==> config.mk <==
export PLATFORM = asap7
export DESIGN_NAME = insn_fetch_stage_flat
export DESIGN_NICKNAME = d
export VERILOG_FILES = /design/src/rtl/insn_fetch_stage_pkg.sv /design/src/rtl/insn_fetch_stage_if.sv /design/src/rtl/insn_fetch_stage_if_id_register.sv /design/src/rtl/insn_fetch_stage.sv /design/src/flat_wrapper.sv
export SDC_FILE = /design/constraint.sdc
export NUM_CORES = 1
export LEC_CHECK = 0
export ABC_AREA = 1
export BUFFER_PORTS_ARGS = -buffer_cell BUFx3_ASAP7_75t_R
export CORE_MARGIN = 2.5
export CORE_UTILIZATION = 25
export CORNER = TC
export CTS_BUF_LIST = BUFx16f_ASAP7_75t_R
export CTS_CLUSTER_SIZE = 40
export DETAILED_ROUTE_END_ITERATION = 7
export GPL_TIMING_DRIVEN = 1
export HOLD_SLACK_MARGIN = 12.0
export SYNTH_ARGS = -nofsm -noshare
export SYNTH_HDL_FRONTEND = slang
export SYNTH_SLANG_ARGS = --single-unit
==> constraint.sdc <==
# times in ps, capacitances in fF
create_clock -name clk -period 1310 [get_ports clk]
set_clock_uncertainty 10 [all_clocks]
set_input_delay 65.5 -clock clk [delete_from_list [all_inputs] [get_ports clk]]
set_output_delay 65.5 -clock clk [all_outputs]
set_load 1 [all_outputs]
==> src/rtl/insn_fetch_stage_pkg.sv <==
// Shared types and constants for the instruction-fetch stage: address path type,
// NOP encoding, PC increment and the FILL/RUN fetch state.
package insn_fetch_stage_pkg;

    typedef logic [31:0] insn_addr_t;

    localparam logic [31:0] INSN_NOP     = 32'h0000_0000;
    localparam logic [31:0] PC_INCREMENT = 32'd4;

    typedef enum logic [0:0] {
        FETCH_STATE_FILL = 1'b0,
        FETCH_STATE_RUN  = 1'b1
    } fetch_state_e;

    // Instruction addresses are word aligned; the two low bits are dropped.
    function automatic insn_addr_t word_align(input insn_addr_t addr);
        return {addr[31:2], 2'b00};
    endfunction

endpackage

==> src/rtl/insn_fetch_stage_if.sv <==
// Fetch-stage bundle: hazard/redirect controls in, instruction-memory port and
// IF/ID outputs toward the decoder.
interface insn_fetch_stage_if;
    import insn_fetch_stage_pkg::*;

    logic       stall;
    logic       redirect;
    insn_addr_t redirectTarget;
    insn_addr_t imemAddr;
    logic [31:0] imemInsn;
    logic [31:0] ifidInsn;
    insn_addr_t ifidPC;
    insn_addr_t ifidPCPlus4;
    logic       ifidValid;

    modport master (
        output stall, redirect, redirectTarget, imemInsn,
        input  imemAddr, ifidInsn, ifidPC, ifidPCPlus4, ifidValid
    );

    modport slave (
        input  stall, redirect, redirectTarget, imemInsn,
        output imemAddr, ifidInsn, ifidPC, ifidPCPlus4, ifidValid
    );

endinterface

==> src/rtl/insn_fetch_stage_if_id_register.sv <==
// IF/ID pipeline register: load a fetched instruction, insert a bubble, or hold.
// Bubble clears insn/valid but keeps the previous pc fields.
module if_id_register
    import insn_fetch_stage_pkg::*;
#(
    parameter logic [31:0] RESET_PC = 32'h0000_0000
) (
    input  logic        clk,
    input  logic        rst,
    input  logic        load_i,
    input  logic        bubble_i,
    input  logic [31:0] insn_i,
    input  insn_addr_t  pc_i,
    input  insn_addr_t  pc_plus4_i,
    output logic [31:0] insn_o,
    output insn_addr_t  pc_o,
    output insn_addr_t  pc_plus4_o,
    output logic        valid_o
);

    logic [31:0] insn_q, insn_d;
    insn_addr_t  pc_q, pc_d;
    insn_addr_t  pc_plus4_q, pc_plus4_d;
    logic        valid_q, valid_d;

    // Bubble has priority over load; neither means hold.
    always_comb begin
        insn_d     = insn_q;
        pc_d       = pc_q;
        pc_plus4_d = pc_plus4_q;
        valid_d    = valid_q;
        if (bubble_i) begin
            insn_d  = INSN_NOP;
            valid_d = 1'b0;
        end else if (load_i) begin
            insn_d     = insn_i;
            pc_d       = pc_i;
            pc_plus4_d = pc_plus4_i;
            valid_d    = 1'b1;
        end else begin
            valid_d = valid_q;
        end
    end

    // Field registers with asynchronous reset.
    always_ff @(posedge clk or posedge rst) begin
        if (rst) begin
            insn_q     <= INSN_NOP;
            pc_q       <= RESET_PC;
            pc_plus4_q <= RESET_PC + PC_INCREMENT;
            valid_q    <= 1'b0;
        end else begin
            insn_q     <= insn_d;
            pc_q       <= pc_d;
            pc_plus4_q <= pc_plus4_d;
            valid_q    <= valid_d;
        end
    end

    assign insn_o     = insn_q;
    assign pc_o       = pc_q;
    assign pc_plus4_o = pc_plus4_q;
    assign valid_o    = valid_q;

endmodule

==> src/rtl/insn_fetch_stage.sv <==
// Instruction-fetch stage: PC, next-PC selection, FILL/RUN sequencing covering the
// one-cycle memory latency, and the IF/ID register feeding the decoder.
module insn_fetch_stage
    import insn_fetch_stage_pkg::*;
#(
    parameter logic [31:0] RESET_PC = 32'h0000_0000
) (
    input  logic                 clk,
    input  logic                 rst,
    insn_fetch_stage_if.slave    fif
);

    insn_addr_t   pc_q, pc_d;
    fetch_state_e state_q, state_d;
    logic         load_s;
    logic         bubble_s;

    // Next-PC and IF/ID control; pc_q always names the word now on imemInsn.
    always_comb begin
        pc_d     = pc_q + PC_INCREMENT;
        state_d  = state_q;
        load_s   = 1'b0;
        bubble_s = 1'b0;
        if (fif.redirect) begin
            pc_d     = word_align(fif.redirectTarget);
            state_d  = FETCH_STATE_RUN;
            bubble_s = 1'b1;
        end else if (state_q == FETCH_STATE_FILL) begin
            pc_d     = pc_q;
            state_d  = FETCH_STATE_RUN;
            bubble_s = 1'b1;
        end else if (fif.stall) begin
            pc_d = pc_q;
        end else begin
            load_s = 1'b1;
        end
    end

    // PC and fetch-state registers.
    always_ff @(posedge clk or posedge rst) begin
        if (rst) begin
            pc_q    <= RESET_PC;
            state_q <= FETCH_STATE_FILL;
        end else begin
            pc_q    <= pc_d;
            state_q <= state_d;
        end
    end

    assign fif.imemAddr = pc_d;

    if_id_register #(
        .RESET_PC (RESET_PC)
    ) u_if_id (
        .clk        (clk),
        .rst        (rst),
        .load_i     (load_s),
        .bubble_i   (bubble_s),
        .insn_i     (fif.imemInsn),
        .pc_i       (pc_q),
        .pc_plus4_i (pc_q + PC_INCREMENT),
        .insn_o     (fif.ifidInsn),
        .pc_o       (fif.ifidPC),
        .pc_plus4_o (fif.ifidPCPlus4),
        .valid_o    (fif.ifidValid)
    );

endmodule

==> src/flat_wrapper.sv <==
// flat-port wrapper written by rule: the top's interface ports become plain ports
module insn_fetch_stage_flat import insn_fetch_stage_pkg::*;
#(
    parameter logic [31:0] RESET_PC = 32'h0000_0000
)
  (clk, rst, fif_stall, fif_redirect, fif_redirectTarget, fif_imemInsn, fif_imemAddr, fif_ifidInsn, fif_ifidPC, fif_ifidPCPlus4, fif_ifidValid);
  insn_fetch_stage_if fif_i ();
  input  logic clk;
  input  logic rst;
  input wire logic [$bits(fif_i.stall)-1:0] fif_stall;
  input wire logic [$bits(fif_i.redirect)-1:0] fif_redirect;
  input wire logic [$bits(fif_i.redirectTarget)-1:0] fif_redirectTarget;
  input wire logic [$bits(fif_i.imemInsn)-1:0] fif_imemInsn;
  output wire logic [$bits(fif_i.imemAddr)-1:0] fif_imemAddr;
  output wire logic [$bits(fif_i.ifidInsn)-1:0] fif_ifidInsn;
  output wire logic [$bits(fif_i.ifidPC)-1:0] fif_ifidPC;
  output wire logic [$bits(fif_i.ifidPCPlus4)-1:0] fif_ifidPCPlus4;
  output wire logic [$bits(fif_i.ifidValid)-1:0] fif_ifidValid;
  assign fif_i.stall = fif_stall;
  assign fif_i.redirect = fif_redirect;
  assign fif_i.redirectTarget = fif_redirectTarget;
  assign fif_i.imemInsn = fif_imemInsn;
  assign fif_imemAddr = fif_i.imemAddr;
  assign fif_ifidInsn = fif_i.ifidInsn;
  assign fif_ifidPC = fif_i.ifidPC;
  assign fif_ifidPCPlus4 = fif_i.ifidPCPlus4;
  assign fif_ifidValid = fif_i.ifidValid;
  insn_fetch_stage #(.RESET_PC(RESET_PC)) u_core (.clk(clk), .rst(rst), .fif(fif_i));
endmodule
# ---- Word-level counts from Yosys, hierarchy flattened
# Index checks and enable logic that the tools add are counted.
dict set report totals {
  register_bits 130
  in_bits 68
  out_inout_bits 129
  wordCells 22
}
dict set report classes {
  add_sub_neg 1
  muxes 12
  bitwise_logic 1
  n_reduce_logical 2
}
# operator count
set ops {}
lappend ops {{$mux 32} 5}
lappend ops {{$add 32x3->32 const B} 1}
lappend ops {{$mux 1} 7}
lappend ops {{$reduce_and 2->1} 1}
lappend ops {{$reduce_bool 2->1} 1}
lappend ops {{$not 1->1} 1}

# ---- Depth between registers and ports, before layout
# Gate-level depths: netlist (run 1).
dict set report logic_depth {
  word_depth 5
  depth_mapped 8
  depth_no_buf 7
}

# ---- Hierarchy
# A second synthesis (run 1) with hierarchy kept.
dict set report hier_totals {
  hier_cells 869
  hier_area_um2 131.133
}
# module instances cells_per_inst area_per_inst_um2
set modules_own_cells {}
lappend modules_own_cells {if_id_register 1 526 89.988}
lappend modules_own_cells {insn_fetch_stage 1 343 41.145}

# ---- Worst setup path before layout (run 1)
# OpenSTA, ideal clock, no wires.
dict set report synth_timing {
  path_kind {register to output}
  start {register u_core.pc_q[3]}
  end {output fif_imemAddr[31]}
  t_arrival_ps 239.0
  required_time_ps 1234.5
  setup_slack_ps 995.5
  path_stages_with_launch 8
  path_buffers 0
  path_cell_list {DFFASRHQNx1 > NOR2x2 > NAND2x2 > NOR2x2 > AND2x4 > NAND2x2 > AND2x4 > OAI21x1}
}
dict set report synth_between {
  elab_chain_cells 4
}
# item line
set synth_lines {}
lappend synth_lines {{start: declaration} insn_fetch_stage.sv:13} ;# insn_addr_t pc_q, pc_d;
lappend synth_lines {{start signal: assignment} insn_fetch_stage.sv:45} ;# pc_q <= pc_d;
lappend synth_lines {{$add 32x3->32} insn_fetch_stage.sv:20} ;# pc_d = pc_q + PC_INCREMENT;
lappend synth_lines {{$mux 32} insn_fetch_stage.sv:32} ;# end else if (fif.stall) begin
lappend synth_lines {{$mux 32} insn_fetch_stage.sv:28} ;# end else if (state_q == FETCH_STATE_FILL) begin
lappend synth_lines {{$mux 32} insn_fetch_stage.sv:24} ;# if (fif.redirect) begin
lappend synth_lines {{end: declaration} flat_wrapper.sv:14} ;# output wire logic [$bits(fif_i.imemAddr)-1:0] fif_imemAddr;
# Every way passes these cells.

# ---- Final worst setup path (run 1)
dict set report layout_timing {
  start {input fif_redirect}
  end {output fif_imemAddr[12]}
}
dict set report layout_between {
  elab_chain_cells 1
}
# item line
set layout_lines {}
lappend layout_lines {{start: declaration} flat_wrapper.sv:11} ;# input wire logic [$bits(fif_i.redirect)-1:0] fif_redirect;
lappend layout_lines {{$mux 32} insn_fetch_stage.sv:24}
# Every way passes these cells.

==> out/qor.txt, run 1 <==
Vias/cell - 5.97
FF-to-FF End - u_core.pc_q[20]
Syn Area/Cell - 0.145 µm²
DP Cell Count - 1075
FF+latch count, synth - 128
Slew @ Worst Pin - 262 ps
Worst Slack Setup Final - 835 ps
Post-Route Setup TNS - 0 ps
Initial DRC count - 137
Power Density - 2710 mW/mm²
Final non-filler cell total - 1146
CTS Root Cell - BUFx16f
Post_cts resized - 0
Die Wd - 24.3 µm
Total power - 347 µW
I/O Buffers - 194
Cell class contributing the biggest share of worst-path delay - buffers and inverters
Complex-gate fraction of the synthesized area - 20.6%
Startpoint types - primary input
Die area - 592 µm²
I/O Pins - 197
Nets - 1061
M4 WL post-DR - 316 µm
First-pass iteration count of the detailed router - 4
Crit. End Element - output pin
Crit share post-route - 36.3%
CTS H-Tree Depth - 4
Worst-case register-to-register setup slack - 959 ps
Status - finished, final reports clean
Async SR Flop Fraction - 100%
RSZ-0062 raised after global routing - no
Pre-CTS setup slack - 839 ps
Adder-cell share of the synthesized area - 0%
Ant. Diodes - 0
M3 Wirelength - 1.24 mm
Slowest Stage Delay on Critical Path - 67 ps
Relative slew slack - 18.2%
CP max stage cell - NAND2x1
Die Span Y - 24.3 µm
Fillers - 1746
Worst vdd ir - 1.34 mV
ANT nets after route - 0
Global-route wire length before repair - 4.05 mm
Seq/Total Area, Yosys - 52.0%
Congestion Overflow GR - 0
CTS Sinks - 128
CP Buf/Inv Count - 4
M2 WL - 973 µm
Final-report hold violation count - 0
Leakage power - 89.1 nW
CP arrival - 400 ps
Final instance area - 128 µm²
Routed WL per cell - 2.38 µm
Fmax - 2110 MHz
Detailed placement HPWL - 2.01 mm
Largest net degree at the start of global routing - 96
CTS Buf Count - 17
Std-Cell Rows - 70
Reg2reg start - u_core.state_q
Mapped cell area - 93.3 µm²
Setup violators final - 0
Worst Path Max Fanout - 65
Placement Cell Area - 118 µm²
Min Tclk post-route - 475 ps
Core box area - 364 µm²
Largest family of logic cells by synthesized area - compound AO/OA/AOI/OAI gates
Crit path kind - in2out
CP Cell Sequence - BUFx3, OR3x1, INVx2, BUFx3, NAND2x1, OAI21x1, BUFx3
Routed vias - 6843
Syn Inst Count - 643
Final slew viol count - 0
Placer congestion estimate - 0.533
Longest Clk Path Bufs - 2
Syn. warnings - 1
Cell count of the worst reg-to-reg path - 5
Area delta synth->final - 36.8%
Simple logic cell fraction of the synthesized area - 17.4%
Vias in the first global route - 6747
WL final - 2.72 mm
Layout cell share with drive strength beyond 1 - 30.2%
Drt drc - 0
Xor-xnor portion of the synthesized cell area - 0.531%
CTS clock-pin slew for the worst setup and hold paths - 12 ps
CTS tree - done
Top_reg_cell synth - DFFASRHQNx1
Crit path top cell by count - BUFx3
Hold Crit Class - in2async
Initial core utilization - 25.6%
Distinct cells, synth - 28
WP data required - 1235 ps
Fin Hold WS - 9.28 ps
Post-layout util - 35.1%
GRT Util Overall - 5.61%
Clock Latency Late Sink - 62 ps
Max Cap Viol - 0
flip-flops by register name, indices dropped and copies added (netlist names):
name and flops:
u_core.pc_q 32, u_core.u_if_id.valid_o 1, u_core.u_if_id.pc_o 32, u_core.u_if_id.pc_plus4_o 30, u_core.u_if_id.insn_o 32, u_core.state_q 1
power by group:
group,leakage [nW],internal [mW],switching [mW]
logic,58.0,0.0376,0.0390
registers,20.8,0.103,0.00968
clock network,10.3,0.0943,0.0625
total,89.1,0.235,0.111
worst max path at each step:
| stage | cells past startpoint | startpoint | endpoint |
|---|---|---|---|
| after floorplan | 1 | rst | u_core.u_if_id.pc_plus4_o[2] |
| after global placement | 7 | fif_redirect | fif_imemAddr[20] |
| after detailed placement | 7 | fif_redirect | fif_imemAddr[20] |
| after CTS | 7 | fif_redirect | fif_imemAddr[20] |
| after global routing | 7 | fif_redirect | fif_imemAddr[20] |
| final | 7 | fif_redirect | fif_imemAddr[12] |
layer usage:
layer	up-vias	share of wire (%)	track usage, %
M2	3744	36	11.0
M6	0	0	0
M4	139	12	3.34
M7	-	0	0
M3	374	45	10.7
M5	0	7.2	2.58
M1	2586	-	-
layout make-up:
class / count / area [µm²] / share of cell area (%)
clock buffers: 17 / 5.45 / 4.27
clock inverters: 15 / 1.78 / 1.39
inverters: 137 / 6.05 / 4.74
multi-input cells: 344 / 36.0 / 28.2
flip-flops and latches: 128 / 48.5 / 38.0
well taps: 140 / 4.08 / 3.20
tie cells: 129 / 5.64 / 4.42
repair buffers: 236 / 20.2 / 15.8
worst register-to-register path, stage delays in order, from the launching register on:
cell         delay [ps]
DFFASRHQNx1          65
OR3x1                41
INVx2                10
BUFx3                74
OAI21x1              95
OAI21x1              29
synth_stat cells (all sizes together) (3+ instances only):
cell type  instances  area share, %
INV              137            6.4
OR2                3           0.28
OAI22              7            1.1
AOI21              4           0.50
DFFASRHQN        128             52
AOI22             23            3.6
AO22              35            4.9
BUF               33            3.0
OAI21             47            5.9
XOR2               3           0.53
NOR2              83            8.0
AND3               9           0.84
OA21               4           0.44
AND2              16            1.6
AO21              43            4.0
NAND2             58            5.8
OR3                7           0.66
logic make-up after synthesis:
group	Yosys count
compound gates	164
xor+xnor	3
buf+inv	170
flops	128
other cells	1
simple gates	177
cells in the final DEF, fill, tap and decap left out, types with 3 or more instances in the layout:
cell type / n
AOI21x1: 4
OR2x2: 3
AND2x2: 14
NOR2x1: 79
INVx5: 4
AO22x1: 35
AO21x1: 43
NAND2x1: 52
INVx3: 3
NAND2x2: 6
OAI21x1: 47
NOR2x2: 4
OAI22x1: 7
OR3x1: 7
BUFx16f: 17
OA21x2: 4
AND3x1: 9
DFFASRHQNx1: 128
INVx4: 3
TIEHIx1: 129
BUFx2: 39
BUFx3: 195
AOI22x1: 23
INVx1: 136
timing repair:
item / 4_1_cts / 5_1_grt
endpoints found under the setup margin: 0 / 0
setup buffers: 0 / 0
hold endpoints to repair: 39 / 0
hold buffers: 39 / 0
No activity file was read; power rests on OpenSTA's default activity.
==> run 2, diff against run 1 <==
clock period = 420 ps   (was 1310 ps; I/O delays follow)
==> run 2 against run 1 <==
Effect of this change:
- clock power increased to 3.1 times the previous value
- non-clock buffer count up 149
- register-to-register slack got worse by 840 ps
- core utilization is 3.0 points higher
- combinational power grew to 3.5 times the previous value
- sequential cell count unchanged
- first-iteration DRC count up 30%
- global-route usage rose by 0.17 points
- cell count increased by 13%
- largest power group unchanged
==> out/qor.txt, run 2 (same netlist as run 1, synthesis figures left out) <==
Status - finished, final reports clean (unchanged)
Vias in the first global route - 7252 (was 6747)
CP Buf/Inv Count - 2 (was 4)
WL final - 2.82 mm (was 2.72 mm)
Placement Cell Area - 118 µm² (about the same)
Worst Path Max Fanout - 8 (was 65)
Fmax - 2580 MHz
M2 WL - 987 µm (was 973 µm)
Hold depth - 6
Initial DRC count - 178 (was 137)
CTS Buf Count - 17 (unchanged)
CP max stage cell - DFFASRHQNx1 (was NAND2x1)
CTS Root Cell - BUFx16f (unchanged)
Slew @ Worst Pin - 231 ps (was 262 ps)
M3 Wirelength - 1.32 mm (was 1.24 mm)
FF-to-FF End - u_core.pc_q[26] (was u_core.pc_q[20])
CTS Sinks - 128 (unchanged)
Layout cell share with drive strength beyond 1 - 39.3% (was 30.2%)
Largest net degree at the start of global routing - 96 (unchanged)
Min Tclk post-route - 387 ps
Worst setup path endpoint - fif_imemAddr[30] (was fif_imemAddr[12])
Area delta synth->final - 48.5% (was 36.8%)
Post-Route Setup TNS - 0 ps (unchanged)
Crit share post-route - 92.2%
Worst vdd ir - 3.82 mV (was 1.34 mV)
CP Cell Sequence - NOR2x2, NAND2x2, NOR2x2, AND2x4, NAND2x2, INVx1, OAI21x1, BUFx3 (was BUFx3, OR3x1, INVx2, BUFx3, NAND2x1, OAI21x1, BUFx3)
CP arrival - 356 ps (was 400 ps)
Area occupied by multi-input gates - 36.0 µm² (unchanged)
ANT nets after route - 0 (unchanged)
Final-report hold violation count - 0 (unchanged)
Die Span Y - 24.3 µm (unchanged)
M4 WL post-DR - 334 µm (was 316 µm)
Most frequent cells in the layout - BUFx3, BUFx2, INVx1 (was BUFx3, INVx1, TIEHIx1)
WP data required - 389 ps (was 1235 ps)
Final slew viol count - 0 (unchanged)
Global-route wire length before repair - 4.17 mm (was 4.05 mm)
Post_cts resized - 0 (unchanged)
Routed WL per cell - 2.18 µm (was 2.38 µm)
Seq. cell area - 48.5 µm² (unchanged)
Final instance area - 139 µm² (was 128 µm²)
First-pass iteration count of the detailed router - 4 (unchanged)
CTS H-Tree Depth - 4 (unchanged)
I/O Buffers - 194 (unchanged)
Cell class contributing the biggest share of worst-path delay - simple AND/OR/NAND/NOR gates (was buffers and inverters)
Detailed placement HPWL - 2.06 mm (was 2.01 mm)
Cell count of the worst reg-to-reg path - 7 (was 5)
Crit. End Element - output pin (unchanged)
Crit path from - u_core.pc_q[3] (was fif_redirect)
Vias/cell - 5.78 (was 5.97)
Clock Latency Late Sink - 65 ps (was 62 ps)
Leakage power - 102 nW (was 89.1 nW)
Longest Clk Path Bufs - 2 (unchanged)
Relative slew slack - 27.7% (was 18.2%)
Drt drc - 0 (unchanged)
CTS tree - done (unchanged)
Reg2reg start - u_core.pc_q[3] (was u_core.state_q)
Routed vias - 7484 (was 6843)
Slowest Stage Delay on Critical Path - 79 ps (was 67 ps)
Fillers - 1799 (was 1746)
Crit path kind - reg2out (was in2out)
Ant. Diodes - 0 (unchanged)
Initial core utilization - 25.6% (unchanged)
Nets - 1210 (was 1061)
I/O Pins - 197 (unchanged)
Max Cap Viol - 0 (unchanged)
Worst-case register-to-register setup slack - 115 ps (was 959 ps)
Setup violators final - 0 (unchanged)
Most common cell after layout, fill and taps aside - BUFx3 (unchanged)
Die Wd - 24.3 µm (unchanged)
CTS clock-pin slew for the worst setup and hold paths - 12 ps (about the same)
Core box area - 364 µm² (unchanged)
Congestion Overflow GR - 0 (unchanged)
Placer congestion estimate - 0.534 (was 0.533)
Std-Cell Rows - 70 (unchanged)
Startpoint types - register (was primary input)
RSZ-0062 raised after global routing - no (unchanged)
Power Density - 7970 mW/mm² (was 2710 mW/mm²)
Die area - 592 µm² (unchanged)
GRT Util Overall - 5.78% (was 5.61%)
Levels on crit path - 8 (was 7)
Hold Crit Class - in2reg (was in2async)
[run 2: worst min path at each step]
stage                                 from                        end
global placement           fif_imemInsn[1]   u_core.u_if_id.insn_o[1]
floorplan                  fif_imemInsn[0]   u_core.u_if_id.insn_o[0]
global route              fif_imemInsn[30]  u_core.u_if_id.insn_o[30]
finish              fif_redirectTarget[30]            u_core.pc_q[30]
detailed placement        fif_imemInsn[18]  u_core.u_if_id.insn_o[18]
CTS                        fif_imemInsn[1]   u_core.u_if_id.insn_o[1]
[run 2: report_power, final]
group          switching, mW  internal [mW]  leakage [nW]  total, mW
clock                  0.193          0.294          10.3      0.487
sequential            0.0300          0.323          20.8      0.353
combinational          0.129          0.135          70.5      0.265
[run 2: worst min-delay path: stages]
cell and delay, ps:
BUFx2 15, BUFx3 16, BUFx2 18, AOI22x1 9
BUFx2 18, OAI21x1 8
[run 2: stage by stage]
step | instances | util (%) | hold WS [ps] | setup slack, ps | power, mW
5_1_grt | 1295 | 38.0 | 14.1 | 15.4 | 1.15
3_5_place_dp | 1080 | 32.5 | 33.3 | 99.3 | 0.597
6_report | 1295 | 38.0 | 17.8 | 32.9 | 1.11
2_1_floorplan | 771 | - | 17.7 | 143 | 0.491
3_3_place_gp | 1080 | 32.5 | 33.0 | 102 | 0.596
4_1_cts | 1294 | 38.0 | 13.1 | 27.8 | 1.12
[run 2: repair_timing]
item,CTS,global route
hold buffers,182,1
setup buffers,0,0
endpoints found under the hold margin,129,1
[run 2: area by class of cell]
class                   count  share of cell area, %
flip-flops and latches    128                   35.0
multi-input cells         344                   26.0
repair buffers            385                   22.6
inverters                 137                   4.37
tie cells                 129                   4.07
clock buffers              17                   3.93
well taps                 140                   2.95
clock inverters            15                   1.14
[run 2: per-layer routing]
metal | part of all wire, % | track usage, % | vias to the layer above
M1 | - | - | 2885
M2 | 35 | 11.2 | 4087
M3 | 47 | 11.3 | 370
M4 | 12 | 3.64 | 142
M5 | 6.2 | 2.28 | 0
M6 | 0 | 0 | 0
M7 | 0 | 0 | -
